## src/rtl/uart_rx_if.sv

```systemverilog
// Receiver-side bundle: serial line in, framed byte and status pulses out.
interface uart_rx_if #(
  parameter int DATA_BITS = 8
);
  logic                 rx;
  logic [DATA_BITS-1:0] data;
  logic                 valid;
  logic                 frame_err;
  logic                 busy;

  modport master (input rx, output data, output valid, output frame_err, output busy);
  modport slave  (output rx, input data, input valid, input frame_err, input busy);
endinterface

```

## src/rtl/uart_rx.sv

```systemverilog
// UART receiver for an idle-low line: high start bit, LSB-first data, low stop bit.
// Mid-bit sampling from a per-bit down-counter; stuck-high lines are parked in RECOVER.
//
// state   | meaning
// IDLE    | waiting for rx_s high (start-bit detection)
// START   | counting to the start-bit mid-point
// DATA    | sampling DATA_BITS data bits
// STOP    | counting to and sampling the stop bit
// RECOVER | after a framing error, waiting for the line to return low
module uart_rx #(
  parameter int CLKS_PER_BIT = 1,
  parameter int DATA_BITS    = 8
) (
  input  logic      clk,
  input  logic      rst,
  uart_rx_if.master bus
);

  typedef enum logic [2:0] {IDLE, START, DATA, STOP, RECOVER} state_e;

  localparam int HALF = (CLKS_PER_BIT - 1) / 2;
  localparam int CW   = $clog2(CLKS_PER_BIT + 1);
  localparam int IW   = $clog2(DATA_BITS + 1);

  localparam logic [CW-1:0] BIT_RELOAD  = CW'(CLKS_PER_BIT - 1);
  localparam logic [CW-1:0] HALF_RELOAD = CW'((HALF > 0) ? (HALF - 1) : 0);
  localparam logic [IW-1:0] LAST_IDX    = IW'(DATA_BITS - 1);

  logic                 sync1_q, sync2_q;
  logic                 rx_s;
  state_e               state_q, state_d;
  logic [CW-1:0]        cnt_q, cnt_d;
  logic [IW-1:0]        idx_q, idx_d;
  logic [DATA_BITS-1:0] shift_q, shift_d;
  logic [DATA_BITS-1:0] data_q, data_d;
  logic                 valid_q, valid_d;
  logic                 ferr_q, ferr_d;

  always_ff @(posedge clk or posedge rst) begin
    if (rst) begin
      sync1_q <= 1'b0;
      sync2_q <= 1'b0;
    end else begin
      sync1_q <= bus.rx;
      sync2_q <= sync1_q;
    end
  end

  assign rx_s = sync2_q;

  always_ff @(posedge clk or posedge rst) begin
    if (rst) begin
      state_q <= IDLE;
      cnt_q   <= '0;
      idx_q   <= '0;
      shift_q <= '0;
      data_q  <= '0;
      valid_q <= 1'b0;
      ferr_q  <= 1'b0;
    end else begin
      state_q <= state_d;
      cnt_q   <= cnt_d;
      idx_q   <= idx_d;
      shift_q <= shift_d;
      data_q  <= data_d;
      valid_q <= valid_d;
      ferr_q  <= ferr_d;
    end
  end

  always_comb begin
    state_d = state_q;
    cnt_d   = cnt_q;
    idx_d   = idx_q;
    shift_d = shift_q;
    data_d  = data_q;
    valid_d = 1'b0;
    ferr_d  = 1'b0;

    case (state_q)
      IDLE: begin
        if (rx_s) begin
          idx_d = '0;
          // With HALF==0 the detection cycle is already the start-bit sample.
          if (HALF == 0) begin
            state_d = DATA;
            cnt_d   = BIT_RELOAD;
          end else begin
            state_d = START;
            cnt_d   = HALF_RELOAD;
          end
        end
      end

      START: begin
        if (cnt_q != '0) begin
          cnt_d = cnt_q - 1'b1;
        end else if (rx_s) begin
          state_d = DATA;
          cnt_d   = BIT_RELOAD;
        end else begin
          state_d = IDLE;
        end
      end

      DATA: begin
        if (cnt_q != '0) begin
          cnt_d = cnt_q - 1'b1;
        end else begin
          cnt_d = BIT_RELOAD;
          for (int i = 0; i < DATA_BITS; i++) begin
            if (idx_q == IW'(i)) shift_d[i] = rx_s;
          end
          if (idx_q == LAST_IDX) state_d = STOP;
          else                   idx_d   = idx_q + 1'b1;
        end
      end

      STOP: begin
        if (cnt_q != '0) begin
          cnt_d = cnt_q - 1'b1;
        end else if (!rx_s) begin
          data_d  = shift_q;
          valid_d = 1'b1;
          state_d = IDLE;
        end else begin
          ferr_d  = 1'b1;
          state_d = RECOVER;
        end
      end

      RECOVER: begin
        if (!rx_s) state_d = IDLE;
      end

      default: state_d = IDLE;
    endcase
  end

  assign bus.data      = data_q;
  assign bus.valid     = valid_q;
  assign bus.frame_err = ferr_q;
  assign bus.busy      = (state_q != IDLE);

endmodule

```

## src/flat_wrapper.sv

```systemverilog
// flat-port wrapper written by rule: the top's interface ports become plain ports
module uart_rx_flat 
#(
  parameter int CLKS_PER_BIT = 1,
  parameter int DATA_BITS    = 8
)
  (clk, rst, bus_rx, bus_data, bus_valid, bus_frame_err, bus_busy);
  uart_rx_if #(.DATA_BITS(DATA_BITS)) bus_i ();
  input  logic clk;
  input  logic rst;
  input wire logic [$bits(bus_i.rx)-1:0] bus_rx;
  output wire logic [$bits(bus_i.data)-1:0] bus_data;
  output wire logic [$bits(bus_i.valid)-1:0] bus_valid;
  output wire logic [$bits(bus_i.frame_err)-1:0] bus_frame_err;
  output wire logic [$bits(bus_i.busy)-1:0] bus_busy;
  assign bus_i.rx = bus_rx;
  assign bus_data = bus_i.data;
  assign bus_valid = bus_i.valid;
  assign bus_frame_err = bus_i.frame_err;
  assign bus_busy = bus_i.busy;
  uart_rx #(.CLKS_PER_BIT(CLKS_PER_BIT), .DATA_BITS(DATA_BITS)) u_core (.clk(clk), .rst(rst), .bus(bus_i));
endmodule
```

## config.mk

```make
export PLATFORM = asap7
export DESIGN_NAME = uart_rx_flat
export DESIGN_NICKNAME = d
export VERILOG_FILES = /design/src/rtl/uart_rx_if.sv /design/src/rtl/uart_rx.sv /design/src/flat_wrapper.sv
export SDC_FILE = /design/constraint.sdc
export NUM_CORES = 1
export LEC_CHECK = 0
export ABC_AREA = 1
export BUFFER_PORTS_ARGS = -buffer_cell BUFx2_ASAP7_75t_R
export CAP_MARGIN = 40
export CORE_ASPECT_RATIO = 2
export CORE_MARGIN = 1.5
export CORE_UTILIZATION = 50
export CORNER = TC
export CTS_CLUSTER_SIZE = 16
export DETAILED_ROUTE_END_ITERATION = 16
export PLACE_DENSITY = 0.73
export SLEW_MARGIN = 30
export SYNTH_ARGS = -nofsm -noshare
export SYNTH_HDL_FRONTEND = slang
export SYNTH_SLANG_ARGS = --single-unit
```

## constraint.sdc

```tcl
# times in ps, capacitances in fF
create_clock -name clk -period 240 [get_ports clk]
set_clock_uncertainty 10 [all_clocks]
set_input_delay 36 -clock clk [delete_from_list [all_inputs] [get_ports clk]]
set_output_delay 36 -clock clk [all_outputs]
set_load 3 [all_outputs]
```

## asap7_excerpts/config.mk

```make
# Excerpt of asap7/config.mk
# The design's config.mk overrides what is set with ?=.
export DONT_USE_CELLS          = *x1p*_ASAP7* *xp*_ASAP7*
export DONT_USE_CELLS          += SDF* ICG*
export MIN_ROUTING_LAYER       ?= M2
export MIN_CLK_ROUTING_LAYER   ?= M4
export MAX_ROUTING_LAYER       ?= M7
```

## asap7_excerpts/tech.lef

```lef
# Excerpt of asap7/lef/asap7_tech_1x_201209.lef
LAYER M2
  TYPE ROUTING ;
  DIRECTION HORIZONTAL ;
  WIDTH 0.018 ;
  PITCH 0.045 0.036 ;
END M2
LAYER M3
  TYPE ROUTING ;
  DIRECTION VERTICAL ;
  PITCH 0.036 ;
  WIDTH 0.018 ;
END M3
LAYER M4
  TYPE ROUTING ;
  DIRECTION HORIZONTAL ;
  PITCH 0.048 ;
  WIDTH 0.024 ;
END M4
LAYER M5
  TYPE ROUTING ;
  DIRECTION VERTICAL ;
  PITCH 0.048 ;
  WIDTH 0.024 ;
END M5
LAYER M6
  TYPE ROUTING ;
  DIRECTION HORIZONTAL ;
  PITCH 0.064 ;
  WIDTH 0.032 ;
END M6
LAYER M7
  TYPE ROUTING ;
  DIRECTION VERTICAL ;
  PITCH 0.064 ;
  WIDTH 0.032 ;
  TYPE ROUTING ;
  DIRECTION VERTICAL ;
END M7
# Excerpt of asap7/lef/asap7sc7p5t_28_R_1x_220121a.lef
SITE asap7sc7p5t
  CLASS CORE ;
  SIZE 0.054 BY 0.270 ;
END asap7sc7p5t
```

## asap7_excerpts/setRC.tcl

```tcl
# Excerpt of asap7/setRC.tcl
# Resistance in kohm and capacitance in fF, per um of wire. Final timing uses extracted values instead.
set_layer_rc -layer M2 -resistance 4.62311E-02 -capacitance 1.84542E-01
set_layer_rc -layer M3 -resistance 3.63251E-02 -capacitance 1.53955E-01
set_layer_rc -layer M4 -resistance 2.03083E-02 -capacitance 1.89434E-01
set_layer_rc -layer M5 -resistance 1.93005E-02 -capacitance 1.71593E-01
set_layer_rc -layer M6 -resistance 1.18619E-02 -capacitance 1.76146E-01
set_layer_rc -layer M7 -resistance 1.25311E-02 -capacitance 1.47030E-01
set_wire_rc -signal -resistance 3.23151E-02 -capacitance 1.73323E-01
set_wire_rc -clock -resistance 5.13971E-02 -capacitance 1.44549E-01
```

## asap7_excerpts/cells.lib

```liberty
/* Parts of the Liberty data used for synthesis and timing (excerpt, values as in the source). It
   holds, for a selection of cell families, the type with the most total area after synthesis of run
   1. It also covers part of the worst setup path after synthesis of run 1. Some of that path's arcs
   have their delay table, in full. The other tables are samples, cut to their first index points.
   Units and nominal conditions, the same in each file, are given once. Everything else is left out.
   */
/* asap7/lib/NLDM/asap7sc7p5t_INVBUF_RVT_TT_nldm_220122.lib.gz */
library (asap7sc7p5t_INVBUF_RVT_TT_nldm_211120) {
  delay_model : table_lookup;
  capacitive_load_unit (1,ff);
  leakage_power_unit : "1pW";
  time_unit : "1ps";
  voltage_unit : "1V";
  input_threshold_pct_fall : 50;
  input_threshold_pct_rise : 50;
  nom_temperature : 25;
  nom_voltage : 0.7;
  output_threshold_pct_fall : 50;
  output_threshold_pct_rise : 50;
  slew_lower_threshold_pct_fall : 10;
  slew_lower_threshold_pct_rise : 10;
  slew_upper_threshold_pct_fall : 90;
  slew_upper_threshold_pct_rise : 90;
  operating_conditions (PVT_0P7V_25C) {
    process : 1;
    temperature : 25;
    voltage : 0.7;
  }
  cell (INVx1_ASAP7_75t_R) {
    area : 0.04374;
    leakage_power () {
      value : 51.1588;
    }
    pin (Y) {
      direction : output;
      function : "!A";
    }
    pin (A) {
      direction : input;
      capacitance : 0.619928;
    }
  }
}
/* asap7/lib/NLDM/asap7sc7p5t_OA_RVT_TT_nldm_211120.lib.gz */
library (asap7sc7p5t_OA_RVT_TT_nldm_211120) {
  power_lut_template (power_template_7x7_x1) {
    variable_1 : input_transition_time;
    variable_2 : total_output_net_capacitance;
  }
  cell (OAI21x1_ASAP7_75t_R) {
    area : 0.11664;
    leakage_power () {
      value : 140.085;
    }
    pin (Y) {
      direction : output;
      function : "(!A1 * !A2) + (!B)";
      internal_power () {
        related_pin : "B";
        when : "(!A1 * A2)";
        rise_power (power_template_7x7_x1) {
          index_1 ("5, 10, 20");
          index_2 ("0.72, 1.44, 2.88");
          values ( \
            "0.340016, 0.343668, 0.349536", \
            "0.330112, 0.336726, 0.33913", \
            "0.325808, 0.327741, 0.335366" \
          );
        }
      }
    }
    pin (A1) {
      direction : input;
      capacitance : 1.1124;
    }
    pin (A2) {
      direction : input;
      capacitance : 0.952497;
    }
    pin (B) {
      direction : input;
      capacitance : 1.25069;
    }
  }
}
/* asap7/lib/NLDM/asap7sc7p5t_SEQ_RVT_TT_nldm_220123.lib */
library (asap7sc7p5t_SEQ_RVT_TT_nldm_220123) {
  lu_table_template (delay_template_7x7) {
    variable_1 : input_net_transition;
    variable_2 : total_output_net_capacitance;
  }
  power_lut_template (passive_power_template_7x1) {
    variable_1 : input_transition_time;
  }
  cell (DFFASRHQNx1_ASAP7_75t_R) {
    area : 0.37908;
    leakage_power () {
      value : 288.555;
    }
    pin (QN) {
      direction : output;
      function : "IQN";
      timing () {
        related_pin : "CLK";
        timing_sense : non_unate;
        timing_type : rising_edge;
        cell_fall (delay_template_7x7) {
          index_1 ("5, 10, 20, 40, 80, 160, 320");
          index_2 ("0.72, 1.44, 2.88, 5.76, 11.52, 23.04, 46.08");
          values ( \
            "52.3163, 58.133, 67.2161, 80.6453, 102.26, 141.037, 216.121", \
            "54.0278, 59.8579, 68.9454, 82.3745, 103.994, 142.767, 217.848", \
            "57.3852, 63.2169, 72.3062, 85.7377, 107.359, 146.133, 221.215", \
            "63.0432, 68.8819, 77.9739, 91.4094, 113.046, 151.79, 226.828", \
            "71.2421, 77.1001, 86.1947, 99.6339, 121.274, 160.028, 235.072", \
            "82.509, 88.3227, 97.4044, 110.844, 132.466, 171.227, 246.26", \
            "97.6352, 103.419, 112.47, 125.896, 147.549, 186.348, 261.403" \
          );
        }
      }
    }
    pin (CLK) {
      direction : input;
      capacitance : 0.462899;
      internal_power () {
        when : "(!D * !RESETN * !SETN * !QN)";
        rise_power (passive_power_template_7x1) {
          index_1 ("5, 10, 20");
          values ( \
            "0.267014, 0.264108, 0.259228" \
          );
        }
      }
    }
    pin (D) {
      direction : input;
      capacitance : 0.561679;
    }
    pin (RESETN) {
      direction : input;
      capacitance : 0.73979;
    }
    pin (SETN) {
      direction : input;
      capacitance : 1.07945;
    }
    ff (IQN,IQNN) {
      clear : "!SETN";
      clocked_on : "CLK";
      next_state : "!D";
      preset : "!RESETN";
    }
  }
}
/* asap7/lib/NLDM/asap7sc7p5t_SIMPLE_RVT_TT_nldm_211120.lib.gz */
library (asap7sc7p5t_SIMPLE_RVT_TT_nldm_211120) {
  lu_table_template (delay_template_7x7_x1) {
    variable_1 : input_net_transition;
    variable_2 : total_output_net_capacitance;
  }
  cell (NAND2x1_ASAP7_75t_R) {
    area : 0.08748;
    leakage_power () {
      value : 91.2355;
    }
    pin (Y) {
      direction : output;
      function : "(!A) + (!B)";
    }
    pin (A) {
      direction : input;
      capacitance : 0.990183;
    }
    pin (B) {
      direction : input;
      capacitance : 0.990331;
    }
  }
  cell (NOR2x2_ASAP7_75t_R) {
    area : 0.1458;
    pin (Y) {
      direction : output;
      function : "(!A * !B)";
      timing () {
        related_pin : "B";
        timing_sense : negative_unate;
        timing_type : combinational;
        cell_fall (delay_template_7x7_x1) {
          index_1 ("5, 10, 20, 40, 80, 160, 320");
          index_2 ("1.44, 2.88, 5.76, 11.52, 23.04, 46.08, 92.16");
          values ( \
            "7.57852, 10.0167, 14.8267, 24.2517, 43.0262, 80.4816, 155.398", \
            "9.17407, 11.6296, 16.5004, 25.9813, 44.7766, 82.1907, 157.094", \
            "11.8038, 14.945, 20.0166, 29.4381, 48.2054, 85.619, 160.568", \
            "15.4181, 19.7415, 26.3428, 36.6075, 55.2911, 92.6431, 167.442", \
            "20.3562, 26.1443, 35.2838, 48.8873, 69.9344, 107.437, 181.927", \
            "27.1927, 35.0518, 47.4939, 66.1956, 94.2054, 136.107, 210.979", \
            "36.7279, 47.3142, 63.9741, 89.743, 127.333, 184.934, 269.099" \
          );
        }
      }
    }
    pin (A) {
      direction : input;
      capacitance : 1.93079;
    }
    pin (B) {
      direction : input;
      capacitance : 2.05083;
    }
  }
}
```

# Word level (Yosys, flattened, before mapping)
# Index checks and enable logic that the tools add are counted.
# classes
n_reduce_logical	18
mux	22
n_addsub	2
n_eq_ne	18
bitwise	2
# ops
op	n
$reduce_and A3 Y1	9
$mux W3	7
$eq A4 B3 Y1 const B	4
$pmux W3 S5	1
$mux W4	3
$ne A2 B2 Y1 const B	5
$eq A4 B2 Y1 const B	2
$mux W1	8
$pmux W4 S2	1
$eq A3 B2 Y1 const B	2
$reduce_and A6 Y1	1
$add A4 B1 Y4 const B	1
$eq A4 B1 Y1 const B	1
$logic_not A4 Y1	1
$ne A2 B1 Y1 const B	2
$reduce_and A4 Y1	1
$reduce_bool A2 Y1	2
$eq A3 B1 Y1 const B	1
$eq A3 B3 Y1 const B	1
$logic_not A3 Y1	1
$reduce_bool A3 Y1	1
$reduce_or A3 Y1	1
$mux W2	1
$not A1 Y1	2
other kinds (3)	3
# totals
out_inout_bits	11
regBits	28
in_bits	3
wordCells	78

# Longest topological paths before layout
# Gate-level depths: netlist of run 1.
# logic_depth
depth_word	4
ltp_mapped	6
ltp_nobuf	6

# Worst setup path after synthesis of run 1
# OpenSTA, ideal clock, no wires.
# synth_timing
path_type	register to register
from	register u_core.state_q[0]
to	register u_core.idx_q[3]
setup_time_ps	28.2
synth_period_minus_slack_ps	239.4
required_ps	201.8
path_stages_with_launch	6
arrival_time_ps	201.2
path_buffers	0
setup_slack_ps	0.6
path_cell_list	DFFASRHQNx1 -> NAND2x1 -> NOR2x2 -> NAND2x2 -> NAND2x2 -> AOI21x1
# synth_via
elab_chain_cells	3
elab_cells_between_ends	8
classes_between	eq/ne (4); mux (1); reduce/logical (3)
# synth_rtl
element	line_no	source
from (decl)	uart_rx.sv:31	state_e state_q, state_d;
from (signal assigned)	uart_rx.sv:61	state_q <= state_d;
$eq A3 B2 Y1 / $logic_not A3 Y1 (equally long branches)	uart_rx.sv:80	case (state_q)
$ne A2 B2 Y1 (no line) (tied with other cells)	-	
$reduce_and A4 Y1 (no line)	-	
to (signal assigned)	uart_rx.sv:63	idx_q <= idx_d;
to (decl)	uart_rx.sv:33	logic [IW-1:0] idx_q, idx_d;
# Several ways; a longest one is shown, not always the timed one.
# A chain may end at the register's enable or synchronous reset.

# Worst setup path in the final report of run 1
# layout_timing
from	register u_core.state_q[2]
to	output bus_busy
# layout_via
elab_chain_cells	1
# layout_rtl
element	line_no	source
$reduce_bool A3 Y1	uart_rx.sv:143	assign bus.busy = (state_q != IDLE);
to (decl)	flat_wrapper.sv:15	output wire logic [$bits(bus_i.busy)-1:0] bus_busy;
# Every way passes these cells.

# The excerpt's cells in the synthesized netlist of run 1
# synth_cells_by_type
lib_cell	n	total_area_um2
DFFASRHQNx1	27	10.235
OAI21x1	18	2.100
NAND2x1	18	1.575
INVx1	28	1.225
NOR2x2	4	0.583
other types (18)	46	5.293
all cells	141	21.010

# Slew, load and delay along the worst setup path after synthesis of run 1
# OpenSTA, ideal clock, no wires.
# synth_path_start
path_type	register to register
launch_clk_at_ps	0.0
# synth_arcs
lib_cell	pins	edge_in_out	input_slew_ps	fanout	output_load_fF	arc_delay_ps
DFFASRHQNx1	CLK -> QN	rise -> fall	0.0	4	6.12	80.3
NAND2x1	B -> Y	fall -> rise	58.7	2	3.07	35.8
NOR2x2	B -> Y	rise -> fall	41.6	7	6.86	28.7
NAND2x2	A -> Y	fall -> rise	36.5	3	4.58	28.0
NAND2x2	B -> Y	rise -> fall	32.1	3	2.87	15.5
AOI21x1	A2 -> Y	fall -> rise	18.0	1	0.56	12.9
# synth_path_end
arrival_time_ps	201.2
required_ps	201.8
setup_slack_ps	0.6

==> results of run 1 <==
-- path summary, 6_finish.rpt --
path / startpoint / end / depth (start not counted)
worst max-delay path: u_core.state_q[2]$_DFFE_PP0P_ / bus_busy / 4
worst min register to register: u_core.sync1_q$_DFF_PP0_ / u_core.rx_s$_DFF_PP0_ / 1
worst min-delay path: rst / u_core.bus.frame_err$_DFF_PP0_ / 4
worst max register to register: u_core.state_q[2]$_DFFE_PP0P_ / u_core.shift_q[3]$_DFFE_PP0P_ / 7
max in group asynchronous: rst / u_core.idx_q[1]$_DFFE_PP0P_ / 4
min in group clk: bus_rx / u_core.sync1_q$_DFF_PP0_ / 4
-- logic make-up (layout without fill, tap and decap cells) --
logic type,after synthesis,after routing,synth area share
simple gates,51,53,0.2700
compound gates,25,25,0.1346
flops,27,27,0.4872
buf+inv,37,69,0.1062
other cells,1,27,0.002082
-- power by group through the flow --
stage | clock, mW | sequential (mW) | combinational, mW
after floorplan | 0 | 0.234 | 0.357
after global placement | 0 | 0.240 | 0.410
after detailed placement | 0 | 0.241 | 0.413
after CTS | 0.0561 | 0.234 | 0.431
after global routing | 0.0602 | 0.238 | 0.472
final | 0.0550 | 0.234 | 0.447
-- state kept, by name, summed over array words and instances, names as in the netlist --
name and cells:
u_core.bus.data 8, u_core.state_q 3, u_core.shift_q 8, u_core.sync1_q 1
u_core.bus.frame_err 1, u_core.rx_s 1, u_core.idx_q 4, u_core.bus.valid 1
-- routing by layer --
layer	routed length [um]	vias to the layer above	part of all wire
M1	-	517	-
M2	105	674	0.34
M3	182	32	0.59
M4	10	14	0.032
M5	11	0	0.036
M6	0	0	0
M7	0	-	0
-- per-stage QoR --
step	utilization	instance area [um2]	TNS (ps)
2_1_floorplan	-	22.15	0
3_3_place_gp	0.6205	25.08	0
3_5_place_dp	0.6205	25.08	0
4_1_cts	0.6443	26.04	-30.64
5_1_grt	0.6638	26.83	-19.12
6_report	0.6638	26.83	-10.69
-- what timing repair did --
item | in CTS | in global routing
hold endpoints to repair | 10 | 1
setup buffers | 5 | 2
setup endpoints to repair | 1 | 13
gates resized for setup | 1 | 8
hold buffers | 3 | 1
gates cloned | 0 | 2
pin swaps | 2 | 7
-- worst max-delay path: stages, from the launching register on --
cell and delay (ps):
DFFASRHQNx1 76, NAND2x1 26, NOR2x1 16, INVx1 13, BUFx3 22
-- area by class of cell --
type | count | area (um2)
tap | 66 | 1.925
timing repair buffer | 33 | 2.712
tie | 27 | 1.181
multi-input combinational | 78 | 8.952
sequential | 27 | 10.24
inverter | 32 | 1.531
clock buffer | 4 | 0.2916
fill | 212 | 13.59
-- cell usage in the layout (no fill, tap or decap), drive strengths merged --
cell type and n:
BUF 37, OAI21 18, NAND3 6, AO21 3, INV 32, AND3 1
OR3 1, AND2 4, NAND2 25, NOR2 13, DFFASRHQN 27, AOI21 4
AND4 3, TIEHI 27
==> results_dict.tcl, run 1 <==
set metrics [dict create \
    drc 0 \
    synthTopCellsByArea "DFFASRHQNx1, OAI21x1, NAND2x1" \
    viasPerCell 4.633 \
    avgSynthCellArea_um2 0.1490 \
    synthCells 141 \
    die_area_um2 92.25 \
    gr-max-usage-layer "M3" \
    dp_cells 250 \
    drive_above_1_share 0.2935 \
    swShare 0.4694 \
    power_density_nw_per_um2 27430 \
    rsz0062_at_grt "yes" \
    relSlewSlack 0.6932 \
    grt-ovfl-total 0 \
    ir_worst_vdd_mv 8.492 \
    dp_slack_ps 7.188 \
    grt_use_total 0.04292 \
    yosysWarnings 1 \
    r2r_setup_slack_ps 9 \
    power_uw 735.9 \
    grtUsagem2 0.08370 \
    synth-seq-area-share 0.4872 \
    p_comb_frac 0.607 \
    cts_buffers 3 \
    core.rowCount 33 \
    min_period_over_period 1.045 \
    nets 205 \
    synth_top_area_cell "DFFASRHQNx1" \
    firstDrtPassIters 2 \
    m4_usage 0.008007 \
    synth.distinct_cells 23 \
    clock_latency_ps 51 \
    timing.fmax_mhz 3989 \
    htree_levels 1 \
    cts_root_buffer "BUFx2" \
    power_switching_uw 345.5 \
    start_util 0.5198 \
    die_h_um 12.17 \
    ys_ff_latch 27 \
    hold_class "input port to asynchronous set/reset pin" \
    cts_sinks 27 \
    synth-main-ff-cell "DFFASRHQNx1" \
    gp_congestion 0.5185 \
    finalSetupViolations 1 \
    io_pins 14 \
    drv_cap 0 \
    pwr-share-seq 0.318 \
    vias 1237 \
    synth.most_common_cell "INVx1" \
    tightest_slew_ps 98.17 \
    use_m3 0.09792 \
    diodes 0 \
    dieWidth_um 7.583 \
    whs_ps 16.00 \
    area_growth_pct 27.69 \
    cts_tree "done" \
    postRouteAntennaNets 0 \
    slew_viol_final 0 \
    status "complete, but fails checks" \
    critPathRequiredTime_ps 194 \
    clk_path_buf_depth 2 \
    arrival_ps 205 \
    core_um2 40.42 \
    grt_pass1_wl_um 522 \
    hpwl_um 235.6 \
    wire_per_inst_um 1.157 \
    synth_top_area_frac 0.4872 \
    period_needed_ps 250.7 \
    port_buffers 13 \
    async_reset_ff_frac 1.000 \
    grt_pass1_vias 1205 \
    grt_max_degree 28 \
    synth_common_cells "INVx1, DFFASRHQNx1, NAND2x1, OAI21x1, NOR2x1" \
    synthesis.area_um2 21.01 \
    critPathMaxFanout 2 \
    wirelength_um 309 \
    p_int_uw 390.4 \
    drt_iter0_drc 26 \
    setup_slack_ps -10.69 \
    failed_checks "negative setup slack" \
    clockPowerShare 0.075 \
    hold_viol 0 \
    criticalPathCategory "flop to primary output" \
    fin_cells 267 \
    crit_path_start_kind "flop" \
    clk_pin_slew_ps 42 \
    cp-end-kind "primary output" \
    power_leakage_nw 17.46 \
]
Power figures use the tool's default switching activity.
==> inputs of run 2 (changes only) <==
PLACE_DENSITY = 0.71   (was 0.73)
clock period = 268 ps   (was 240 ps; I/O delays follow)
==> run 2 against run 1 <==
  * Largest cell class unchanged
  * Final area is 3.9% lower
  * Combinational power down 16%
  * Critical path depth unchanged
  * The flow now finishes without violations
  * Total power down 13%
  * Die area is the same
  * Count of clock-buffer cells in the layout stayed put
==> results_dict.tcl, run 2 (synthesized netlist as in run 1, its figures left out) <==
set metrics [dict create \
    tightest_slew_ps 103.2 \
    grt_pass1_vias 1263 \
    clock_latency_ps 51 \
    grt_max_degree 28 \
    finalSetupViolations 0 \
    r2r_setup_slack_ps 10 \
    relSlewSlack 0.6775 \
    nets 197 \
    dieWidth_um 7.583 \
    die_area_um2 92.25 \
    wl_m3_um 184 \
    critPathMaxFanout 3 \
    grt_use_total 0.04370 \
    cts_tree "done" \
    m2Wirelength_um 96 \
    arrival_ps 212 \
    wirelength_um 307 \
    r2r_cells 6 \
    status "completed" \
    setup_tns_ps 0 \
    core.rowCount 33 \
    vias 1221 \
    rsz0062_at_grt "no" \
    timing.fmax_mhz 3820 \
    drv_cap 0 \
    power_leakage_nw 15.92 \
    drc 0 \
    grt-ovfl-total 0 \
    gp_congestion 0.4960 \
    multi_input_area_um2 8.500 \
    slowest_delay_ps 75 \
    cts_root_buffer "BUFx2" \
    most-common-layout-cells "INVx1, DFFASRHQNx1, TIEHIx1, BUFx2" \
    port_buffers 13 \
    drt_iter0_drc 32 \
    start_util 0.5198 \
    die_h_um 12.17 \
    io_pins 14 \
    clk_pin_slew_ps 44 \
    htree_levels 1 \
    cts_sinks 27 \
    worstPathCellList "NAND2x1, NOR2x1, INVx1, BUFx2" \
    grt_pass1_wl_um 531 \
    cts_resized 0 \
    crit_path_start_kind "flop" \
    cp-end-kind "primary output" \
    n_fill_cell 212 \
    drive_above_1_share 0.2591 \
    wire_per_inst_um 1.185 \
    area_growth_pct 22.69 \
    hpwl_um 242.4 \
    slew_viol_final 0 \
    final_core_util 0.6378 \
    critPathRequiredTime_ps 218 \
    worst_path_max_delay_cell "DFFASRHQNx1" \
    clk_path_buf_depth 2 \
    seq_area_um2 10.24 \
    final_common_cell "INVx1" \
    cts_buffers 3 \
    criticalPathCategory "flop to primary output" \
    firstDrtPassIters 2 \
    wl_m4_um 11 \
    core_um2 40.42 \
    diodes 0 \
    hold_class "input port to asynchronous set/reset pin" \
    whs_ps 1.536 \
    viasPerCell 4.714 \
    power_density_nw_per_um2 24720 \
    period_needed_ps 261.8 \
    min_period_over_period 0.9767 \
    ir_worst_vdd_mv 7.639 \
    hold_viol 0 \
    postRouteAntennaNets 0 \
]
## run 2: cell types whose count changed in the layout (fill, tap and decap cells not counted), sizes merged
| cell | delta |
|---|---|
| BUF | -6 |
| NAND2 | -2 |
## run 2: repair_timing
action                                 CTS  global route
setup buffers                            3             4
hold buffers                             2             0
pin swaps                                0             1
endpoints found under the hold margin    1             0
setup endpoints to repair                1             1
## run 2: critical path: cells and delay by family (launching register included)
kind | cells | cell delay [ps]
buffers and inverters | 2 | 37
DFF | 1 | 75
and+or+nand+nor | 2 | 47
## run 2: power breakdown
part | leakage (nW) | internal, mW | total (mW) | switching [mW]
Combinational | 11.1 | 0.143 | 0.376 | 0.233
Clock | 0.273 | 0.0153 | 0.0501 | 0.0348
Sequential | 4.52 | 0.176 | 0.211 | 0.0352
Total | 15.9 | 0.334 | 0.637 | 0.303
## run 2: path summary, 6_finish.rpt
check / start / end
max: u_core.state_q[0]$_DFFE_PP0P_ / bus_busy
min: rst / u_core.bus.valid$_DFF_PP0_
max reg2reg: u_core.state_q[2]$_DFFE_PP0P_ / u_core.bus.data[3]$_DFFE_PP0P_
min reg2reg: u_core.sync1_q$_DFF_PP0_ / u_core.rx_s$_DFF_PP0_
max in group asynchronous: rst / u_core.shift_q[4]$_DFFE_PP0P_
min in group clk: bus_rx / u_core.sync1_q$_DFF_PP0_
## run 2: final cells by class
cell class                 count  share of cell area
timing repair buffer          27             0.08314
inverter                      32             0.05826
sequential                    27              0.3971
tie                           27             0.04581
multi-input combinational     76              0.3298
clock buffer                   4             0.01131
tap                           66             0.07466
## run 2: routing by layer
layer | track usage | up-vias | share of wire
M1 | - | 499 | -
M2 | 0.07186 | 656 | 0.31
M3 | 0.1103 | 49 | 0.60
M4 | 0.008007 | 15 | 0.036
M5 | 0.01700 | 2 | 0.042
M6 | 0 | 0 | 0
M7 | 0 | - | 0
## run 2: per-stage QoR
| stage | std cells | area (um2) | setup WS [ps] | power [mW] |
|---|---|---|---|---|
| after floorplan | 167 | 22.15 | 28.59 | 0.5292 |
| after global placement | 246 | 24.73 | 27.23 | 0.5711 |
| after detailed placement | 246 | 24.73 | 24.03 | 0.5784 |
| after CTS | 255 | 25.43 | 3.311 | 0.6322 |
| after global routing | 259 | 25.78 | 0.1757 | 0.6655 |
| final | 259 | 25.78 | 6.245 | 0.6373 |
==> inputs of run 3 (changes only) <==
BUFFER_PORTS_ARGS = default   (was -buffer_cell BUFx2_ASAP7_75t_R)
CORE_UTILIZATION = 30   (was 50)
DONT_BUFFER_PORTS = 1   (was default)
PLACE_DENSITY = default   (was 0.71)
==> run 3 against run 2 <==
  * Die area rose by 43%
  * Cell count grew 1.9%
  * Sequential share of layout area rose by 0.76 points
  * Combinational power decreased by 8.8%
  * Setup slack better by 8.1 ps
  * Total power is 4.0% lower
  * Hold slack better by 0.086 ps
  * Core utilization down 27 points
  * Global-route usage down 1.3 points
  * Final area down 1.9%
  * Sequential power hardly changed
  * Clock power grew 16%
  * Critical path type unchanged
  * Critical endpoint unchanged
==> results_dict.tcl, run 3 (synthesized netlist as in run 1, its figures left out) <==
set metrics [dict create \
    status "completed" \
    relSlewSlack 0.6890 \
    ir_worst_vdd_mv 9.830 \
    hold_viol 0 \
    clock_latency_ps 54 \
    port_buffers 0 \
    r2r_setup_slack_ps 30 \
    critPathMaxFanout 4 \
    firstDrtPassIters 2 \
    hold_class "input port to asynchronous set/reset pin" \
    drv_cap 0 \
    cp-end-kind "primary output" \
    most-common-layout-cells "INVx1, DFFASRHQNx1, TIEHIx1, OAI21x1, NAND2x1" \
    drive_above_1_share 0.1966 \
    power_switching_uw 293.5 \
    power_uw 612.0 \
    power_leakage_nw 14.21 \
    nets 182 \
    vias 1167 \
    arrival_ps 203 \
    drt_iter0_drc 9 \
    grt_max_degree 28 \
    grt_pass1_vias 1115 \
    clk_path_buf_depth 2 \
    m2Wirelength_um 87 \
    power_density_nw_per_um2 24190 \
    rsz0062_at_grt "no" \
    wire_per_inst_um 1.117 \
    cts_root_buffer "BUFx4" \
    die_h_um 14.83 \
    hpwl_um 247.4 \
    postRouteAntennaNets 0 \
    final_common_cell "INVx1" \
    pwr-share-seq 0.344 \
    gp_congestion 0.4738 \
    cts_buffers 3 \
    wl_m3_um 175 \
    swShare 0.4795 \
    clockPowerShare 0.095 \
    cts_tree "done" \
    finalSetupViolations 0 \
    tightest_slew_ps 99.52 \
    start_util 0.3075 \
    core.rowCount 43 \
    grt-ovfl-total 0 \
    wl_m4_um 14 \
    cts_resized 0 \
    period_needed_ps 253.6 \
    slew_viol_final 0 \
    area_growth_pct 20.40 \
    critPathRequiredTime_ps 218 \
    io_pins 14 \
    grt_pass1_wl_um 509 \
    wirelength_um 295 \
    top_layer "M5" \
    viasPerCell 4.420 \
    timing.fmax_mhz 3943 \
    min_period_over_period 0.9464 \
    htree_levels 1 \
    p_comb_frac 0.561 \
    core_um2 68.34 \
    setup_tns_ps 0 \
    diodes 0 \
    crit_path_start_kind "flop" \
    die_area_um2 132.3 \
    dieWidth_um 8.917 \
    clk_pin_slew_ps 26 \
    grt_use_total 0.03032 \
    p_int_uw 318.5 \
    drc 0 \
    cts_sinks 27 \
    criticalPathCategory "flop to primary output" \
]
run 3: power by group through the flow:
stage	sequential, mW	clock (mW)	combinational (mW)
2_1_floorplan	0.209	0	0.320
3_3_place_gp	0.220	0	0.337
3_5_place_dp	0.220	0	0.338
4_1_cts	0.211	0.0606	0.349
5_1_grt	0.215	0.0637	0.364
6_report	0.211	0.0581	0.343
run 3: critical path, stage by stage (launching register included):
cell and delay (ps):
DFFASRHQNx1 81, INVx4 22, NOR2x1 22, INVx1 25
run 3: path summary, 6_finish.rpt:
| kind | from | to | depth (start not counted) |
|---|---|---|---|
| hold reg to reg | u_core.sync1_q$_DFF_PP0_ | u_core.rx_s$_DFF_PP0_ | 1 |
| setup / recovery | u_core.state_q[1]$_DFFE_PP0P_ | bus_busy | 3 |
| setup reg to reg | u_core.state_q[0]$_DFFE_PP0P_ | u_core.bus.data[3]$_DFFE_PP0P_ | 6 |
| max in group asynchronous | rst | u_core.idx_q[1]$_DFFE_PP0P_ | 3 |
| min in group clk | bus_rx | u_core.sync1_q$_DFF_PP0_ | 3 |
| hold / removal | rst | u_core.bus.valid$_DFF_PP0_ | 3 |
run 3: repair_timing:
action	4_1_cts	5_1_grt
endpoints found under the setup margin	1	0
setup buffers	2	0
hold endpoints to repair	28	0
hold buffers	4	0
run 3: metrics by stage:
step | hold slack, ps | utilization | cell area [um2] | cells | setup WS (ps)
6_report | 1.622 | 0.3702 | 25.30 | 264 | 14.38
4_1_cts | 2.925 | 0.3702 | 25.30 | 264 | 11.06
3_3_place_gp | 19.90 | 0.3578 | 24.45 | 254 | 25.70
5_1_grt | 4.661 | 0.3702 | 25.30 | 264 | 3.316
2_1_floorplan | 19.82 | - | 22.15 | 167 | 28.59
3_5_place_dp | 19.90 | 0.3578 | 24.45 | 254 | 23.04
run 3: layout make-up:
type / instances / area (um2)
clock buffers: 4 / 0.3791
tie cells: 27 / 1.181
flip-flops and latches: 27 / 10.24
well taps: 86 / 2.508
fillers: 378 / 43.04
repair buffers: 12 / 0.9914
multi-input cells: 76 / 8.500
inverters: 32 / 1.502
run 3: per-layer routing:
layer	up-vias	GRT usage
M1	469	-
M3	29	0.07127
M4	12	0.005648
M7	-	0
M5	0	0.01954
M6	0	0
M2	657	0.04836
